--- config.mk ---
export PLATFORM = asap7
export DESIGN_NAME = micro_ctrl
export DESIGN_NICKNAME = d
export VERILOG_FILES = /design/src/rtl/micro_ctrl_pkg.sv /design/src/rtl/micro_ctrl_pc_en_gen.sv /design/src/rtl/micro_ctrl.sv
export SDC_FILE = /design/constraint.sdc
export NUM_CORES = 1
export LEC_CHECK = 0
export BUFFER_PORTS_ARGS = -buffer_cell BUFx2_ASAP7_75t_R
export CORE_UTILIZATION = 55
export CORNER = BC
export DETAILED_ROUTE_END_ITERATION = 10
export HOLD_SLACK_MARGIN = 10.0
export PLACE_DENSITY = 0.88
export SETUP_SLACK_MARGIN = 40.0
export SLEW_MARGIN = 0
export SYNTH_ARGS = -nofsm -noshare
export SYNTH_HDL_FRONTEND = slang
export SYNTH_SLANG_ARGS = --single-unit
--- constraint.sdc ---
# times in ps, capacitances in fF
create_clock -name clk -period 256 [get_ports clk]
set_clock_uncertainty 10 [all_clocks]
set_input_delay 51.2 -clock clk [delete_from_list [all_inputs] [get_ports clk]]
set_output_delay 51.2 -clock clk [all_outputs]
set_load 2 [all_outputs]
--- src/rtl/micro_ctrl_pkg.sv ---
// Shared types and constants for the micro_ctrl UART loader/sequencer.
package micro_ctrl_pkg;

    typedef enum logic [2:0] {
        IDLE,
        LD_CNT,
        LD_HI,
        LD_LO,
        CPU_RST,
        RUN,
        HALTED
    } mc_state_t;

    localparam logic [7:0] CMD_LOAD   = 8'hA5;
    localparam logic [7:0] CMD_RUN    = 8'h52;
    localparam logic [7:0] CMD_PAUSE  = 8'h50;
    localparam logic [7:0] CMD_STEP   = 8'h53;
    localparam logic [7:0] CMD_RSTCPU = 8'h5A;

    // Word count register must hold 256 (count byte 0)
    localparam int unsigned CNT_W  = 9;
    localparam int unsigned BYTE_W = 8;

    // Counter width for a divide-by-div counter, never below one bit
    function automatic int unsigned div_cnt_w(input int unsigned div);
        return (div > 2) ? $clog2(div) : 1;
    endfunction

endpackage

--- src/rtl/micro_ctrl_pc_en_gen.sv ---
// PCenable divider: counts 0..EN_DIV-1 while enabled and flags the cycle
// before the count reaches EN_DIV-1, so the registered pulse lands on it.
module pc_en_gen
    import micro_ctrl_pkg::*;
#(
    parameter int unsigned EN_DIV = 3
) (
    input  logic clk,
    input  logic reset,
    input  logic clear,
    input  logic enable,
    output logic pulse_c
);

    localparam int unsigned CW = div_cnt_w(EN_DIV);

    logic [CW-1:0] cnt;

    always_ff @(posedge clk) begin
        if (reset || clear) begin
            cnt <= '0;
        end else if (enable) begin
            cnt <= (cnt == CW'(EN_DIV - 1)) ? '0 : cnt + CW'(1);
        end
    end

    assign pulse_c = enable && (cnt == CW'(EN_DIV - 2));

endmodule

--- src/rtl/micro_ctrl.sv ---
// UART byte-stream loader and run/pause/step/halt sequencer for the micro core.
module micro_ctrl
    import micro_ctrl_pkg::*;
#(
    parameter int unsigned       WIDTH          = 16,
    parameter int unsigned       IRAM_ADDR_BITS = 8,
    parameter int unsigned       EN_DIV         = 3,
    parameter logic [WIDTH-1:0]  HALT_INSTR     = 16'hC000
) (
    input  logic                      clk,
    input  logic                      reset,
    input  logic [BYTE_W-1:0]         rx_data,
    input  logic                      rx_valid,
    input  logic [WIDTH-1:0]          monInstr,
    output logic [IRAM_ADDR_BITS-1:0] iram_wa,
    output logic                      iram_wen,
    output logic [WIDTH-1:0]          iram_din,
    output logic                      cpu_reset,
    output logic                      PCenable,
    output logic                      running,
    output logic                      halted,
    output logic                      loading
);

    mc_state_t                 state, state_nxt;
    logic [IRAM_ADDR_BITS-1:0] addr, addr_nxt;
    logic [CNT_W-1:0]          remain, remain_nxt;
    logic [BYTE_W-1:0]         hi_byte, hi_nxt;
    logic                      rst_phase, rst_phase_nxt;
    logic [IRAM_ADDR_BITS-1:0] wa_nxt;
    logic [WIDTH-1:0]          din_nxt;
    logic                      wen_nxt;
    logic                      pc_nxt;
    logic                      div_pulse_c;
    logic                      halt_c;

    assign halt_c = (monInstr == HALT_INSTR);

    pc_en_gen #(
        .EN_DIV (EN_DIV)
    ) u_pc_en_gen (
        .clk     (clk),
        .reset   (reset),
        .clear   (state != RUN),
        .enable  (state == RUN),
        .pulse_c (div_pulse_c)
    );

    // State and registered outputs; outputs follow the next state
    always_ff @(posedge clk) begin
        if (reset) begin
            state     <= IDLE;
            addr      <= '0;
            remain    <= '0;
            hi_byte   <= '0;
            rst_phase <= 1'b0;
            iram_wa   <= '0;
            iram_din  <= '0;
            iram_wen  <= 1'b0;
            cpu_reset <= 1'b0;
            PCenable  <= 1'b0;
            running   <= 1'b0;
            halted    <= 1'b0;
            loading   <= 1'b0;
        end else begin
            state     <= state_nxt;
            addr      <= addr_nxt;
            remain    <= remain_nxt;
            hi_byte   <= hi_nxt;
            rst_phase <= rst_phase_nxt;
            iram_wa   <= wa_nxt;
            iram_din  <= din_nxt;
            iram_wen  <= wen_nxt;
            cpu_reset <= (state_nxt == CPU_RST);
            PCenable  <= pc_nxt;
            running   <= (state_nxt == RUN);
            halted    <= (state_nxt == HALTED);
            loading   <= (state_nxt == LD_CNT) || (state_nxt == LD_HI) ||
                         (state_nxt == LD_LO);
        end
    end

    // Next-state, byte assembly and output decisions
    always_comb begin
        state_nxt     = state;
        addr_nxt      = addr;
        remain_nxt    = remain;
        hi_nxt        = hi_byte;
        rst_phase_nxt = 1'b0;
        wa_nxt        = iram_wa;
        din_nxt       = iram_din;
        wen_nxt       = 1'b0;
        pc_nxt        = 1'b0;

        case (state)
            IDLE: begin
                if (rx_valid) begin
                    case (rx_data)
                        CMD_LOAD:   state_nxt = LD_CNT;
                        CMD_RUN:    state_nxt = RUN;
                        CMD_STEP:   pc_nxt    = 1'b1;
                        CMD_RSTCPU: state_nxt = CPU_RST;
                        default:    ;
                    endcase
                end
            end
            LD_CNT: begin
                if (rx_valid) begin
                    remain_nxt = (rx_data == 8'd0) ? CNT_W'(256) : CNT_W'(rx_data);
                    addr_nxt   = '0;
                    state_nxt  = LD_HI;
                end
            end
            LD_HI: begin
                if (rx_valid) begin
                    hi_nxt    = rx_data;
                    state_nxt = LD_LO;
                end
            end
            LD_LO: begin
                if (rx_valid) begin
                    wen_nxt    = 1'b1;
                    wa_nxt     = addr;
                    din_nxt    = WIDTH'({hi_byte, rx_data});
                    addr_nxt   = addr + IRAM_ADDR_BITS'(1);
                    remain_nxt = remain - CNT_W'(1);
                    state_nxt  = (remain == CNT_W'(1)) ? CPU_RST : LD_HI;
                end
            end
            CPU_RST: begin
                rst_phase_nxt = 1'b1;
                if (rst_phase) begin
                    state_nxt = IDLE;
                end
            end
            RUN: begin
                // Accepted commands win over halt so no command byte is lost
                if (rx_valid && (rx_data == CMD_LOAD)) begin
                    state_nxt = LD_CNT;
                end else if (rx_valid && (rx_data == CMD_PAUSE)) begin
                    state_nxt = IDLE;
                end else if (rx_valid && (rx_data == CMD_RSTCPU)) begin
                    state_nxt = CPU_RST;
                end else if (halt_c) begin
                    state_nxt = HALTED;
                end else begin
                    pc_nxt = div_pulse_c;
                end
            end
            HALTED: begin
                if (rx_valid && (rx_data == CMD_LOAD)) begin
                    state_nxt = LD_CNT;
                end else if (rx_valid && (rx_data == CMD_RSTCPU)) begin
                    state_nxt = CPU_RST;
                end
            end
            default: state_nxt = IDLE;
        endcase
    end

endmodule
--- asap7_excerpts/config.mk ---
# Excerpt of asap7/config.mk
# A value set with ?= is a default, which the design's own settings replace.
export DONT_USE_CELLS          = *x1p*_ASAP7* *xp*_ASAP7*
export DONT_USE_CELLS          += SDF* ICG*
export IO_PLACER_H             ?= M4
export IO_PLACER_V             ?= M5
export MIN_ROUTING_LAYER       ?= M2
export MIN_CLK_ROUTING_LAYER   ?= M4
export MAX_ROUTING_LAYER       ?= M7
--- asap7_excerpts/tech.lef ---
# Excerpt of asap7/lef/asap7_tech_1x_201209.lef
LAYER M1
  TYPE ROUTING ;
  DIRECTION VERTICAL ;
  PITCH 0.036 ;
  WIDTH 0.018 ;
END M1
LAYER M2
  TYPE ROUTING ;
  DIRECTION HORIZONTAL ;
  WIDTH 0.018 ;
  PITCH 0.045 0.036 ;
END M2
LAYER M3
  TYPE ROUTING ;
  DIRECTION VERTICAL ;
  PITCH 0.036 ;
  WIDTH 0.018 ;
END M3
LAYER M4
  TYPE ROUTING ;
  DIRECTION HORIZONTAL ;
  PITCH 0.048 ;
  WIDTH 0.024 ;
END M4
LAYER M5
  TYPE ROUTING ;
  DIRECTION VERTICAL ;
  PITCH 0.048 ;
  WIDTH 0.024 ;
END M5
LAYER M6
  TYPE ROUTING ;
  DIRECTION HORIZONTAL ;
  PITCH 0.064 ;
  WIDTH 0.032 ;
END M6
LAYER M7
  TYPE ROUTING ;
  DIRECTION VERTICAL ;
  PITCH 0.064 ;
  WIDTH 0.032 ;
  TYPE ROUTING ;
  DIRECTION VERTICAL ;
END M7
# Excerpt of asap7/lef/asap7sc7p5t_28_R_1x_220121a.lef
SITE asap7sc7p5t
  CLASS CORE ;
  SIZE 0.054 BY 0.270 ;
END asap7sc7p5t
--- asap7_excerpts/setRC.tcl ---
# Excerpt of asap7/setRC.tcl
# Resistance in kohm and capacitance in fF, per um of wire. Final timing uses extracted values instead.
set_layer_rc -layer M2 -resistance 4.62311E-02 -capacitance 1.84542E-01
set_layer_rc -layer M3 -resistance 3.63251E-02 -capacitance 1.53955E-01
set_layer_rc -layer M4 -resistance 2.03083E-02 -capacitance 1.89434E-01
set_layer_rc -layer M5 -resistance 1.93005E-02 -capacitance 1.71593E-01
set_layer_rc -layer M6 -resistance 1.18619E-02 -capacitance 1.76146E-01
set_layer_rc -layer M7 -resistance 1.25311E-02 -capacitance 1.47030E-01
set_wire_rc -signal -resistance 3.23151E-02 -capacitance 1.73323E-01
set_wire_rc -clock -resistance 5.13971E-02 -capacitance 1.44549E-01
--- asap7_excerpts/cells.lib ---
/* Parts of the Liberty data used for synthesis and timing (excerpt, values as in the source). It
   holds, for a selection of cell families, the type with the most instances after synthesis of run
   1. Some cells of the worst setup path after synthesis of run 1 are included. Some of that path's
   arcs have their delay table, in full. Of an arc's conditions, only those that set its delay on
   the path are kept. All files have the units and conditions of the first. Other cells, attributes
   and tables are omitted. */
/* asap7/lib/NLDM/asap7sc7p5t_AO_RVT_FF_nldm_211120.lib.gz */
library (asap7sc7p5t_AO_RVT_FF_nldm_211120) {
  delay_model : table_lookup;
  capacitive_load_unit (1,ff);
  leakage_power_unit : "1pW";
  time_unit : "1ps";
  voltage_unit : "1V";
  nom_temperature : 0;
  nom_voltage : 0.77;
  operating_conditions (PVT_0P77V_0C) {
    process : 1;
    temperature : 0;
    voltage : 0.77;
  }
  lu_table_template (delay_template_7x7_x1) {
    variable_1 : input_net_transition;
    variable_2 : total_output_net_capacitance;
  }
  cell (AOI211x1_ASAP7_75t_R) {
    area : 0.17496;
    pin (Y) {
      direction : output;
      function : "(!A1 * !B * !C) + (!A2 * !B * !C)";
      max_capacitance : 46.08;
      timing () {
        related_pin : "A2";
        timing_sense : negative_unate;
        timing_type : combinational;
        cell_rise (delay_template_7x7_x1) {
          index_1 ("5, 10, 20, 40, 80, 160, 320");
          index_2 ("0.72, 1.44, 2.88, 5.76, 11.52, 23.04, 46.08");
          values ( \
            "9.44511, 12.2701, 17.7861, 28.6861, 50.4146, 93.8245, 180.642", \
            "10.3902, 13.2441, 18.8018, 29.7402, 51.4834, 94.9089, 181.724", \
            "11.7207, 14.8588, 20.5633, 31.5111, 53.3311, 96.7907, 183.591", \
            "13.521, 17.0448, 23.4006, 34.9345, 56.7176, 100.23, 187", \
            "15.8484, 20.1585, 27.4563, 40.3349, 63.3713, 106.856, 193.761", \
            "18.3508, 23.9884, 33.197, 48.2242, 74.3334, 119.877, 207.376", \
            "20.6759, 28.0882, 40.0762, 59.1316, 89.8581, 141.57, 234.81" \
          );
        }
      }
    }
    pin (A1) {
      direction : input;
      capacitance : 0.91577;
      rise_capacitance : 0.9071;
      fall_capacitance : 0.91577;
    }
    pin (A2) {
      direction : input;
      capacitance : 0.997;
      rise_capacitance : 0.981187;
      fall_capacitance : 0.997;
    }
    pin (B) {
      direction : input;
      capacitance : 0.975073;
      rise_capacitance : 0.958762;
      fall_capacitance : 0.975073;
    }
    pin (C) {
      direction : input;
      capacitance : 1.05968;
      rise_capacitance : 1.05968;
      fall_capacitance : 1.05803;
    }
  }
}
/* asap7/lib/NLDM/asap7sc7p5t_INVBUF_RVT_FF_nldm_220122.lib.gz */
library (asap7sc7p5t_INVBUF_RVT_FF_nldm_211120) {
  cell (INVx1_ASAP7_75t_R) {
    area : 0.04374;
    leakage_power () {
      value : 32.6162;
    }
    pin (Y) {
      direction : output;
      function : "!A";
      max_capacitance : 46.08;
    }
    pin (A) {
      direction : input;
      capacitance : 0.683716;
      rise_capacitance : 0.683678;
      fall_capacitance : 0.683716;
    }
  }
}
/* asap7/lib/NLDM/asap7sc7p5t_OA_RVT_FF_nldm_211120.lib.gz */
library (asap7sc7p5t_OA_RVT_FF_nldm_211120) {
  lu_table_template (delay_template_7x7_x1) {
    variable_1 : input_net_transition;
    variable_2 : total_output_net_capacitance;
  }
  cell (OA211x2_ASAP7_75t_R) {
    area : 0.11664;
    leakage_power () {
      value : 109.87;
    }
    pin (Y) {
      direction : output;
      function : "(A1 * B * C) + (A2 * B * C)";
      max_capacitance : 92.16;
      timing () {
        related_pin : "B";
        timing_sense : positive_unate;
        timing_type : combinational;
        when : "(A1 * A2 * C)";
        cell_fall (delay_template_7x7_x1) {
          index_1 ("5, 10, 20, 40, 80, 160, 320");
          index_2 ("1.44, 2.88, 5.76, 11.52, 23.04, 46.08, 92.16");
          values ( \
            "25.5709, 28.4498, 33.0229, 40.6906, 54.6497, 81.6411, 135.344", \
            "27.1545, 30.0301, 34.6137, 42.2793, 56.2518, 83.2508, 136.919", \
            "30.2822, 33.1619, 37.7473, 45.4664, 59.4371, 86.4662, 140.152", \
            "37.2423, 40.0897, 44.6696, 52.339, 66.1468, 93.1346, 146.809", \
            "48.6831, 51.7503, 56.5542, 64.3494, 78.3568, 105.297, 158.872", \
            "65.2794, 68.6959, 73.9071, 82.1731, 96.3258, 123.216, 176.919", \
            "90.0987, 93.9446, 99.7867, 108.586, 123.282, 150.49, 204.032" \
          );
        }
      }
    }
    pin (A1) {
      direction : input;
      capacitance : 0.541166;
      rise_capacitance : 0.536639;
      fall_capacitance : 0.541166;
    }
    pin (A2) {
      direction : input;
      capacitance : 0.570419;
      rise_capacitance : 0.570067;
      fall_capacitance : 0.570419;
    }
    pin (B) {
      direction : input;
      capacitance : 0.437017;
      rise_capacitance : 0.437017;
      fall_capacitance : 0.430291;
    }
    pin (C) {
      direction : input;
      capacitance : 0.447261;
      rise_capacitance : 0.447261;
      fall_capacitance : 0.439142;
    }
  }
}
/* asap7/lib/NLDM/asap7sc7p5t_SIMPLE_RVT_FF_nldm_211120.lib.gz */
library (asap7sc7p5t_SIMPLE_RVT_FF_nldm_250407) {
  lu_table_template (delay_template_7x7) {
    variable_1 : input_net_transition;
    variable_2 : total_output_net_capacitance;
  }
  cell (NAND2x1_ASAP7_75t_R) {
    area : 0.08748;
    cell_leakage_power : 73.0228;
    leakage_power () {
      value : 73.0228;
    }
    pin (Y) {
      direction : output;
      function : "(!A) + (!B)";
      max_capacitance : 46.08;
    }
    pin (A) {
      direction : input;
      capacitance : 1.07898;
      rise_capacitance : 1.07898;
      fall_capacitance : 1.04531;
    }
    pin (B) {
      direction : input;
      capacitance : 1.08055;
      rise_capacitance : 1.07894;
      fall_capacitance : 1.08055;
    }
  }
  cell (OR4x1_ASAP7_75t_R) {
    area : 0.10206;
    pin (Y) {
      direction : output;
      function : "(A) + (B) + (C) + (D)";
      max_capacitance : 46.08;
      timing () {
        related_pin : "D";
        timing_sense : positive_unate;
        timing_type : combinational;
        cell_fall (delay_template_7x7) {
          index_1 ("5, 10, 20, 40, 80, 160, 320");
          index_2 ("0.72, 1.44, 2.88, 5.76, 11.52, 23.04, 46.08");
          values ( \
            "25.4774, 28.3551, 33.0621, 40.9857, 55.1036, 82.0395, 135.341", \
            "26.2724, 29.148, 33.85, 41.7729, 55.8902, 82.8226, 136.125", \
            "27.7786, 30.6621, 35.3639, 43.2724, 57.4055, 84.3501, 137.654", \
            "30.1552, 33.0999, 37.8695, 45.8455, 59.9948, 86.9274, 140.229", \
            "33.5614, 36.5843, 41.473, 49.6212, 63.9987, 91.0379, 144.367", \
            "39.403, 42.5948, 47.7187, 56.1561, 70.6351, 97.8213, 151.307", \
            "50.4451, 53.9127, 59.4377, 68.282, 83.3181, 110.779, 164.325" \
          );
        }
      }
    }
    pin (A) {
      direction : input;
      capacitance : 0.65693;
      rise_capacitance : 0.65693;
      fall_capacitance : 0.65538;
    }
    pin (B) {
      direction : input;
      capacitance : 0.613645;
      rise_capacitance : 0.602144;
      fall_capacitance : 0.613645;
    }
    pin (C) {
      direction : input;
      capacitance : 0.612334;
      rise_capacitance : 0.599666;
      fall_capacitance : 0.612334;
    }
    pin (D) {
      direction : input;
      capacitance : 0.630443;
      rise_capacitance : 0.61667;
      fall_capacitance : 0.630443;
    }
  }
}
/* asap7/lib/NLDM/asap7sc7p5t_SEQ_RVT_FF_nldm_220123.lib */
library (asap7sc7p5t_SEQ_RVT_FF_nldm_220123) {
  cell (DFFHQNx1_ASAP7_75t_R) {
    area : 0.2916;
    leakage_power () {
      value : 150.698;
    }
    pin (QN) {
      direction : output;
      function : "IQN";
      max_capacitance : 46.08;
    }
    pin (CLK) {
      direction : input;
      capacitance : 0.52201;
      rise_capacitance : 0.517449;
      fall_capacitance : 0.52201;
    }
    pin (D) {
      direction : input;
      capacitance : 0.62135;
      rise_capacitance : 0.62135;
      fall_capacitance : 0.619256;
    }
    ff (IQN,IQNN) {
      clocked_on : "CLK";
      next_state : "!D";
    }
  }
}
# After elaboration in Yosys (flattened, before gate mapping)
# Cells that the tools add are included.
# word_totals
ram_bits,0
rom_bits,0
n_memories,0
latchBits,0
ff_bits,61
in_bits,27
output_inout_bits,30
# classes
mux,31
multipliers,0
bitwise,1
magnitude_cmp,0
shift,0
n_eq_ne,24
n_reduce_logical,14
addsub,3
div_mod_pow,0
# ops
op,n
2-to-1 mux 3 bit,12
"equality test 8 x 7 -> 1 bit, second input constant",4
2-to-1 mux 9 bit,3
one-hot mux 3 bit (7 select lines),1
"equality test 3 bit, second input constant",6
one-hot mux 9 bit (2 select lines),1
"equality test 16 bit, second input constant",1
2-to-1 mux 8 bit,2
one-hot mux 8 bit (2 select lines),1
"equality test 3 x 2 -> 1 bit, second input constant",4
"equality test 9 x 1 -> 1 bit, second input constant",1
one-hot mux 3 bit (3 select lines),1
"subtractor 9 x 1 -> 9 bit, second input constant",1
"adder 8 x 1 -> 8 bit, second input constant",1
"equality test 8 bit, second input constant",1
logical NOT 8 bit,1
2-to-1 mux 1 bit,8
"equality test 3 x 1 -> 1 bit, second input constant",2
logical AND 1 bit,4
"!= test 2 bit, second input constant",2
AND reduction 2 bit,2
logical NOT 3 bit,1
logical OR 1 bit,3
"!= test 3 bit, second input constant",1
other kinds (9),9

# Logic depth before layout (Yosys ltp)
# Gate-level depths: netlist of run 1.
# logic_depth
ltp_word,9
ltp_mapped,7
mapped_depth_nobuf,6

# Cells and area by module
# From an unflattened synthesis of run 1, not the netlist that was laid out.
# unflattened
hier_cells,337
hier_area_um2,42.676
# modules_own_cells
module,area_per_inst_um2,cells_each,n_inst,seq_area_each_um2
micro_ctrl,41.305,327,1,17.204
pc_en_gen,1.371,10,1,0.583

# Least setup slack after synthesis of run 1
# No wires, ideal clock.
# synth_timing
kind,input-to-reg
start,in monInstr[2]
end,reg loading
slack_ps,33.5
path_stages,6
n_path_buf,0
t_required_ps,231.7
arrival_ps,198.2
setup_time_ps,14.3
cell_sequence,OR4x1 OR5x1 OA21x2 OR4x1 OA211x2 AOI211x1
# synth_between
elab_chain_len,9
# synth_rtl
element,line_no,rtl
from (decl),micro_ctrl.sv:14,"input logic [WIDTH-1:0] monInstr,"
equality test 16 bit *,micro_ctrl.sv:37,assign halt_c = (monInstr == HALT_INSTR);
2-to-1 mux 3 bit *,micro_ctrl.sv:144,end else if (halt_c) begin
2-to-1 mux 3 bit *,micro_ctrl.sv:142,end else if (rx_valid && (rx_data == CMD_RSTCPU)) begin
2-to-1 mux 3 bit *,micro_ctrl.sv:140,end else if (rx_valid && (rx_data == CMD_PAUSE)) begin
2-to-1 mux 3 bit *,micro_ctrl.sv:138,if (rx_valid && (rx_data == CMD_LOAD)) begin
one-hot mux 3 bit (7 select lines) *,micro_ctrl.sv:95,case (state)
equality test 3 x 1 -> 1 bit or equality test 3 x 2 -> 1 bit (tied branches),micro_ctrl.sv:78,loading <= (state_nxt == LD_CNT) || (state_nxt == LD_HI) ||
logical OR 1 bit,micro_ctrl.sv:78,
logical OR 1 bit *,micro_ctrl.sv:78,
to (signal assigned),micro_ctrl.sv:78,
to (decl),micro_ctrl.sv:22,output logic loading
# Every way passes the cells marked *; elsewhere a longest branch is shown, timed or not.
# A chain may end at the register's enable or synchronous reset.

# Worst setup path in the final report of run 1
# layout_timing
start,reg addr[2]
end,reg addr[7]
# layout_between
elab_chain_len,3
# layout_rtl
element,line_no,rtl
from (decl),micro_ctrl.sv:26,"logic [IRAM_ADDR_BITS-1:0] addr, addr_nxt;"
from (signal assigned),micro_ctrl.sv:67,addr <= addr_nxt;
adder 8 x 1 -> 8 bit,micro_ctrl.sv:125,addr_nxt = addr + IRAM_ADDR_BITS'(1);
2-to-1 mux 8 bit,micro_ctrl.sv:121,if (rx_valid) begin
one-hot mux 8 bit (2 select lines),micro_ctrl.sv:95,
# No other way between the ends. The select of a mux whose other input is x is not followed.

# The excerpt's cells in the synthesized netlist of run 1
# synth_cells_by_type
lib_cell,n,area_um2
DFFHQNx1,61,17.788
INVx1,57,2.493
OA211x2,39,4.549
NAND2x1,32,2.799
OR4x1,8,0.816
AOI211x1,1,0.175
types not in the excerpt (25),140,13.661
all cells,338,42.282

# Worst setup path after synthesis of run 1, arc by arc
# No wires, ideal clock.
# synth_launch
kind,input-to-reg
port_arrival_ps,51.2
# synth_path_arcs
lib_cell,arc,edge_in_out,input_transition_ps,load_fF,arc_delay_ps
OR4x1,D -> Y,fall -> fall,0.0,0.56,24.0
OR5x1,E -> Y,fall -> fall,9.1,1.22,34.4
OA21x2,A2 -> Y,fall -> fall,14.1,0.63,18.1
OR4x1,D -> Y,fall -> fall,6.2,1.53,28.8
OA211x2,B -> Y,fall -> fall,14.1,2.73,31.0
AOI211x1,A2 -> Y,fall -> rise,14.5,0.62,10.6
# synth_path_end
arrival_ps,198.2
t_required_ps,231.7
slack_ps,33.5

==> results of run 1 <==
## layout make-up
class / instances / share of cell area (%)
Inverter: 57 / 5.08
Clock inverter: 5 / 0.803
Tap cell: 64 / 3.81
Timing Repair Buffer: 69 / 10.8
Clock buffer: 11 / 2.05
Multi-Input combinational cell: 197 / 41.2
Sequential cell: 61 / 36.3
## per-stage QoR
stage                     instance area, sq um  worst slack [ps]  hold slack (ps)  power (mW)  cells
after floorplan                           42.3              40.2             25.4       0.417    338
after global placement                    47.3              18.2             26.7       0.432    445
after detailed placement                  47.3              15.1             26.5       0.433    445
after CTS                                 48.8              41.0             13.7       0.654    462
after global routing                      49.0              39.5             12.4       0.667    464
final                                     49.0              43.8             14.7       0.653    464
## placed cells by master, fill, tap and decap left out, drive strengths merged, types with 8 or more instances in the layout
cell,synthesis,routed
OA21,9,9
OR4,8,8
INV,57,62
NOR2,9,9
OA211,39,39
DFFHQN,61,61
OR3,9,9
BUF,23,80
NAND2,33,33
AO21,21,21
AND4,10,10
AND3,18,18
AND2,8,8
## synthesized netlist by cell type, drive strengths merged
cell type and number:
AO221 2, AOI211 1, OR2 3, OAI22 1
NAND3 1, AOI22 1, OR3 9, XNOR2 2
AND2 8, NAND2 33, BUF 23, INV 57
OAI21 6, AO22 2, OA21 9, NOR2 9
DFFHQN 61, OA211 39, AOI21 4, AO21 21
AND3 18, OR4 8, OR5 4, AND4 10
AO32 3, AND5 3
## registers in the layout, indices dropped and copies added, names as in the netlist, 2 cells and up
register and count:
iram_wa 8, iram_din 16, remain 9, hi_byte 8, u_pc_en_gen.cnt 2, addr 8
state 3
## final timing paths
check | start | endpoint | depth (start not counted)
min | reset | remain[8]$_SDFFE_PP0P_ | 2
max | addr[2]$_SDFFE_PP0P_ | addr[7]$_SDFFE_PP0P_ | 6
max reg2reg | addr[2]$_SDFFE_PP0P_ | addr[7]$_SDFFE_PP0P_ | 6
min reg2reg | u_pc_en_gen.cnt[0]$_SDFFE_PP0P_ | u_pc_en_gen.cnt[0]$_SDFFE_PP0P_ | 1
## layer usage
metal / track usage [%] / vias to the layer above / wire length (um)
M7: 0 / - / 0
M6: 0 / 0 / 0
M5: 3.80 / 0 / 40
M4: 2.69 / 41 / 94
M3: 17.9 / 227 / 395
M2: 19.1 / 1676 / 287
M1: - / 1278 / -
## cells by family (layout without fill, tap and decap cells)
family	count (synthesis)	count (layout)
AO/OA/AOI/OAI	89	89
XOR/XNOR	2	2
buffers and inverters	80	142
flip-flops	61	61
AND/OR/NAND/NOR	106	106
## timing repair
action | CTS | global route
endpoints found under the setup margin | 2 | 2
resized for setup | 2 | 2
setup buffers | 1 | 2
## power by group through the flow
| stage | clock [mW] | sequential (mW) | combinational, mW |
|---|---|---|---|
| floorplan | 0 | 0.379 | 0.0382 |
| global placement | 0 | 0.379 | 0.0525 |
| detailed placement | 0 | 0.379 | 0.0532 |
| CTS | 0.237 | 0.364 | 0.0534 |
| global route | 0.246 | 0.365 | 0.0559 |
| finish | 0.235 | 0.364 | 0.0537 |
==> results_dict.tcl, run 1 <==
set metrics [dict create \
    status "finished clean" \
    worst_path_dominant_cell_family "simple AND/OR/NAND/NOR gates" \
    seqCellArea_sq_um 17.8 \
    cap_viol_max_count 0 \
    drc 0 \
    crit_top_cell "OR3x1" \
    dr.pass1.iters 4 \
    synth_top_area_share_pct 42.1 \
    grt_pass1_wl_um 1300 \
    syn_nets 365 \
    synth_seq_cells 61 \
    antennaDiodeCount 0 \
    root_buffer "BUFx2" \
    core_sq_um 75.1 \
    hp-class "input port to register" \
    fin_util_pct 65.3 \
    fillers 378 \
    final.setup.tns_ps 0 \
    power_frac_clock_pct 36.0 \
    io_pins 57 \
    p_int_mw 0.478 \
    area_growth_pct 16.0 \
    rsz0062_at_grt "true" \
    grtUsageTotal_pct 8.90 \
    cp_slowest_cell "DFFHQNx1" \
    wire_per_inst_um 1.76 \
    htree_levels 3 \
    synthSimpleGateAreaFrac_pct 23.4 \
    path_clk_slew_ps 24 \
    cp_cell_sequence "OR3x1, OR5x1, OR3x1, OR2x2, XNOR2x1, AND2x2" \
    ant_nets 0 \
    cp.arrival_ps 240 \
    power.leakage_nw 33.2 \
    dr.first_iter.drc_count 60 \
    place.gp.congestion 0.515 \
    cts.sinks 61 \
    yosysTopAreaCell "DFFHQNx1" \
    multi_input_area_sq_um 20.2 \
    synth_xor_area_share_pct 0.793 \
    hold_violations 0 \
    timing.final.crit_share_pct 82.9 \
    worstPathRequired_ps 283 \
    max_stage_delay_ps 46 \
    crit_path_start_kind "register" \
    clockBufferDepth 2 \
    routed_wl_um 817 \
    p_comb_share_pct 8.2 \
    power.density_nw_per_um2 13300 \
    syn_inst 338 \
    rows 32 \
    yosys_warnings 1 \
    clock_latency_ps 45 \
    synth_fa_ha_area_share_pct 0 \
    critPathKind "register to register" \
    route.vias.total 3222 \
    drive_gt1_share_pct 38.3 \
    netSwitchingPower_mw 0.175 \
    portBuffers 56 \
    first_global_vias 3005 \
    maxSlewViolCount 0 \
    ys_seq_area_share_pct 42.1 \
    vdd_drop_max_v 0.00411 \
    die_w_um 10.8 \
    worst_slew_pin_slew_ps 101 \
    synthTopCellsByArea "DFFHQNx1, OA211x2, NAND2x1" \
    r2r_slack_ps 44 \
    cts_tree "done" \
    avgViaCountPerCell 6.94 \
    fmax_ghz 4.71 \
    hpwl_um 607 \
    numCtsBuffers 9 \
    avgSynthCellArea_sq_um 0.125 \
    seqPwrFrac_pct 55.8 \
    synth_compound_area_share_pct 23.3 \
    final_nets 422 \
    critical_path_buf_inv_count 0 \
    setup_viol 0 \
    synth.distinct_cells 31 \
    grt_max_degree 41 \
    dieArea_sq_um 116 \
    power_switching_share_pct 26.7 \
    gr-total-overflow 0 \
    syn_area_sq_um 42.3 \
    cp-end-kind "register" \
    ctsHoldBuffers 0 \
    min_period_ps 212 \
    fp.dieH_um 10.8 \
    max_slew_margin_pct 68.3 \
    crit_fanout 4 \
    synth_comb_area_leader "simple AND/OR/NAND/NOR gates" \
    initial_utilization_pct 56.3 \
]
Power figures use the tool's default switching activity.
==> inputs of run 2 (changes only) <==
CORE_UTILIZATION = 51   (was 55)
PLACE_DENSITY = 0.86   (was 0.88)
clock period = 180 ps   (was 256 ps; I/O delays follow)
==> run 2 against run 1 <==
Compared with the run above:
- the flow now finishes with violations (negative setup slack)
- first-iteration DRC count increased by 110%
- combinational power increased by 110%
- wire length increased by 33%
- worst setup slack got worse by 59 ps
- maximum frequency increased by 8.6%
- sequential share of layout area decreased by 7.0 points
- clock-buffer cell count increased by 1
- non-clock buffer count increased by 89
- core utilization increased by 9.9 points
- via count increased by 17%
- sequential power increased by 43%
- largest cell class unchanged
==> results_dict.tcl, run 2 (synthesis gave the netlist of run 1 again) <==
set metrics [dict create \
    min_from "reset" \
    gr-total-overflow 0 \
    violations "negative setup slack" \
    ant_nets 0 \
    layout_commonest_cell "BUFx3" \
    seqCellArea_sq_um 17.8 \
    max_stage_delay_ps 50 \
    status "finished, violations left" \
    cp_slowest_cell "DFFHQNx1" \
    maxSlewViolCount 0 \
    drive_gt1_share_pct 53.3 \
    die_w_um 11.1 \
    cp.arrival_ps 223 \
    rows 33 \
    io_pins 57 \
    power.leakage_nw 49.2 \
    area_growth_pct 43.7 \
    routed_wl_um 1090 \
    fmax_ghz 5.12 \
    crit_fanout 7 \
    hpwl_um 696 \
    worst_path_dominant_cell_family "simple AND/OR/NAND/NOR gates" \
    avgViaCountPerCell 6.79 \
    core_sq_um 80.8 \
    antennaDiodeCount 0 \
    r2r_slack_ps -15 \
    numCtsBuffers 9 \
    dr.first_iter.drc_count 129 \
    r2r_cells 6 \
    clock_latency_ps 46 \
    clockBufferDepth 2 \
    max_slew_margin_pct 85.1 \
    fp.dieH_um 11.1 \
    cp-end-kind "register" \
    cp_cell_sequence "INVx2, AND3x4, OA211x2, OA21x2, NOR2x2, AND3x2" \
    r2r_end "cpu_reset$_SDFF_PP0_" \
    min_period_ps 195 \
    place.gp.congestion 0.547 \
    hold_depth 4 \
    critPathKind "register to register" \
    critical_path_buf_inv_count 1 \
    cap_viol_max_count 0 \
    hold_violations 0 \
    hp-class "input port to register" \
    cts_tree "done" \
    setup_ws_ps -15.3 \
    route.vias.total 3775 \
    finalInstanceArea_sq_um 60.8 \
    dr.pass1.iters 4 \
    top_regs "iram_din: 16 flops, remain: 9 flops" \
    setup_viol 36 \
    rsz0062_at_grt "true" \
    wire_per_inst_um 1.96 \
    largest_register_ffs 16 \
    reg2reg_from "state[2]$_SDFF_PP0_" \
    final_nets 512 \
    timing.final.crit_share_pct 109 \
    power.density_nw_per_um2 16500 \
    htree_levels 3 \
    path_clk_slew_ps 27 \
    vdd_drop_max_v 0.00488 \
    holdPathEnd "remain[0]$_SDFFE_PP0P_" \
    crit_path_start_kind "register" \
    worst_slew_pin_slew_ps 47.6 \
    fin_util_pct 75.2 \
    portBuffers 56 \
    root_buffer "BUFx2" \
    dieArea_sq_um 123 \
    most-common-layout-cells "BUFx3, DFFHQNx1, INVx1, BUFx2, OA211x2" \
    drc 0 \
    cts.sinks 61 \
    placed_cell_area_sq_um 52.8 \
    fillers 313 \
    worstPathRequired_ps 208 \
    largest_register "iram_din" \
    grtUsageTotal_pct 10.1 \
    grt_pass1_wl_um 1580 \
    first_global_vias 3468 \
    multi_input_area_sq_um 21.8 \
    initial_utilization_pct 52.3 \
    grt_max_degree 31 \
]
## run 2: per-layer routing
| metal | share of wire, % | GRT usage, % | vias up | wire, um |
|---|---|---|---|---|
| M3 | 52 | 21.2 | 282 | 567 |
| M7 | 0 | 0 | - | 0 |
| M1 | - | - | 1459 | - |
| M4 | 11 | 3.22 | 50 | 120 |
| M6 | 0 | 0 | 0 | 0 |
| M5 | 3.9 | 3.41 | 0 | 42 |
| M2 | 33 | 21.0 | 1984 | 358 |
## run 2: report_power, final
group	total (mW)	internal [mW]	leakage [nW]	switching (mW)
Combinational	0.111	0.0561	38.0	0.0547
Clock	0.373	0.164	1.15	0.209
Sequential	0.519	0.515	10.1	0.00408
## run 2: how the worst max path moves through the flow
stage | from | endpoint | cells past startpoint
finish | state[2]$_SDFF_PP0_ | cpu_reset$_SDFF_PP0_ | 6
floorplan | addr[0]$_SDFFE_PP0P_ | addr[7]$_SDFFE_PP0P_ | 6
CTS | state[1]$_SDFF_PP0_ | remain[8]$_SDFFE_PP0P_ | 6
global placement | rx_data[2] | cpu_reset$_SDFF_PP0_ | 7
global route | state[1]$_SDFF_PP0_ | remain[8]$_SDFFE_PP0P_ | 6
detailed placement | rx_data[2] | cpu_reset$_SDFF_PP0_ | 7
## run 2: final cells by class
cell class / instances / area share (%)
clock inverter: 4 / 0.576
multi-input combinational: 198 / 35.9
timing repair buffer: 158 / 24.9
sequential: 61 / 29.3
clock buffer: 12 / 1.97
tap: 66 / 3.17
inverter: 57 / 4.17
## run 2: stage by stage
stage | hold WS (ps) | instances | worst slack, ps | TNS (ps) | power [mW]
5_1_grt | 13.8 | 556 | -17.8 | -378 | 1.02
3_5_place_dp | 26.5 | 494 | -37.4 | -582 | 0.640
2_1_floorplan | 25.4 | 338 | -27.9 | -120 | 0.599
4_1_cts | 14.5 | 536 | -12.8 | -90.3 | 0.993
6_report | 16.1 | 556 | -15.3 | -257 | 1.00
3_3_place_gp | 26.7 | 494 | -35.5 | -526 | 0.638
## run 2: worst min-delay path: stages
cell,delay [ps]
BUFx2,10
BUFx2,12
INVx1,12
OA21x2,16
## run 2: repair_timing
item | CTS | global route
hold buffers | 3 | 0
endpoints found under the setup margin | 91 | 91
pin swaps | 27 | 19
setup buffers | 20 | 18
endpoints found under the hold margin | 13 | 0
gates cloned | 3 | 2
gates resized for setup | 65 | 12
==> inputs of run 3 (changes only) <==
CORE_UTILIZATION = 43   (was 51)
PLACE_DENSITY = 0.76   (was 0.86)
==> run 3 against run 2 <==
Compared with the run above:
- the run still ends with negative setup slack unresolved
- clock-buffer cell count grew 1
- maximum frequency rose by 2.1%
- combinational power is 5% lower
- register-to-register slack gained 4 ps
- sequential share of layout area up 0.38 points
- first-iteration DRC count down 38%
- sequential power hardly changed
==> results_dict.tcl, run 3 (synthesis gave the netlist of run 1 again) <==
set metrics [dict create \
    cts_tree "done" \
    setup_ws_ps -11.4 \
    antennaDiodeCount 0 \
    avgViaCountPerCell 6.65 \
    critical_path_buf_inv_count 1 \
    ant_nets 0 \
    dr.first_iter.drc_count 80 \
    status "finished, violations left" \
    first_global_vias 3385 \
    fmax_ghz 5.23 \
    largest_register_ffs 16 \
    crit_path_start_kind "register" \
    place.gp.congestion 0.551 \
    highest_layer "M5" \
    path_clk_slew_ps 26 \
    crit_fanout 5 \
    power.leakage_nw 48.3 \
    m4_wirelength_um 99 \
    instances_no_fill 554 \
    dp_cells 494 \
    final_nets 504 \
    root_buffer "BUFx2" \
    rsz0062_at_grt "true" \
    route.vias.total 3683 \
    wire_per_inst_um 1.79 \
    gr-total-overflow 0 \
    violations "negative setup slack" \
    numCtsBuffers 9 \
    vdd_drop_max_v 0.00661 \
    drc 0 \
    clock_latency_ps 47 \
    hp-class "input port to register" \
    htree_levels 3 \
    fp.dieH_um 11.9 \
    worstPathRequired_ps 211 \
    io_pins 57 \
    clockBufferDepth 2 \
    grtUsageTotal_pct 8.73 \
    timing.final.crit_share_pct 106 \
    drt-m2-wl_um 365 \
    dp_slack_ps -34.0 \
    dieArea_sq_um 142 \
    dr.pass1.iters 4 \
    largest_register "iram_din" \
    critPathKind "register to register" \
    grt_max_degree 34 \
    drive_gt1_share_pct 50.6 \
    max_slew_margin_pct 85.2 \
    m3_length_um 478 \
    cp_slowest_cell "DFFHQNx2" \
    power.density_nw_per_um2 17900 \
    power_mw 1.07 \
    hpwl_um 673 \
    layout_commonest_cell "BUFx3" \
    core_sq_um 96.1 \
    placed_cell_area_sq_um 52.3 \
    cap_viol_max_count 0 \
    top_regs "iram_din: 16 flops, remain: 9 flops" \
    portBuffers 56 \
    rows 36 \
    most-common-layout-cells "BUFx3, DFFHQNx1, INVx1, OA211x2, BUFx2" \
    area_growth_pct 41.9 \
    worst_path_dominant_cell_family "flip-flops" \
    setup_viol 33 \
    min_period_ps 191 \
    hold_violations 0 \
    max_stage_delay_ps 56 \
    cts.sinks 61 \
    cp-end-kind "register" \
    maxSlewViolCount 0 \
    finalInstanceArea_sq_um 60.0 \
    worst_slew_pin_slew_ps 47.5 \
    cp_cell_sequence "BUFx3, AND3x4, OA211x2, OA21x2, NOR2x2, AND3x2" \
    initial_utilization_pct 44.0 \
    grt_pass1_wl_um 1560 \
    cp.arrival_ps 222 \
    routed_wl_um 990 \
    die_w_um 11.9 \
]
## run 3: routing by layer
layer  vias up  track usage (%)
M7           -                0
M6           0                0
M5           0             2.88
M4          42             3.15
M3         252             17.4
M2        1946             19.2
M1        1443                -
## run 3: what timing repair did
item                       in CTS  in global routing
hold endpoints to repair       10                  0
hold buffers                    2                  0
setup buffers                  27                 10
pin swaps                      25                 10
setup endpoints to repair      88                 91
gates resized for setup        60                  7
cloned                          5                  0
## run 3: final cells by class
class	instances	area, sq um
fillers	444	36.1
multi-input cells	198	21.3
flip-flops and latches	61	17.8
repair buffers	150	14.2
inverters	57	2.57
well taps	72	2.10
clock buffers	13	1.68
clock inverters	3	0.248
## run 3: worst register-to-register path, delay by kind of cell, from the launching register on
kind	cells	stage delay (ps)
flops	1	56
simple gates	3	50
compound gates	2	50
buf+inv	1	20
## run 3: final timing paths
kind                                                       from  slack (ps)                              end  cells after the start
worst min register to register  u_pc_en_gen.cnt[0]$_SDFFE_PP0P_          29  u_pc_en_gen.cnt[0]$_SDFFE_PP0P_                      1
worst min-delay path                                 rx_data[3]          16          hi_byte[3]$_SDFFE_PP0P_                      3
worst max-delay path                        state[1]$_SDFF_PP0_         -11             cpu_reset$_SDFF_PP0_                      6
worst max register to register              state[1]$_SDFF_PP0_         -11             cpu_reset$_SDFF_PP0_                      6
## run 3: metrics by stage
step                utilization, %  hold slack (ps)  setup TNS [ps]
floorplan                        -             25.4            -120
global placement              54.4             26.7            -708
detailed placement            54.4             26.7            -707
CTS                           61.3             14.8           -59.8
global route                  62.4             12.3            -339
finish                        62.4             15.8            -123
## run 3: power by group
part	switching (mW)	internal, mW	leakage (nW)
sequential	0.00348	0.515	10.1
combinational	0.0528	0.0536	36.6
clock	0.209	0.239	1.57
total	0.265	0.807	48.3
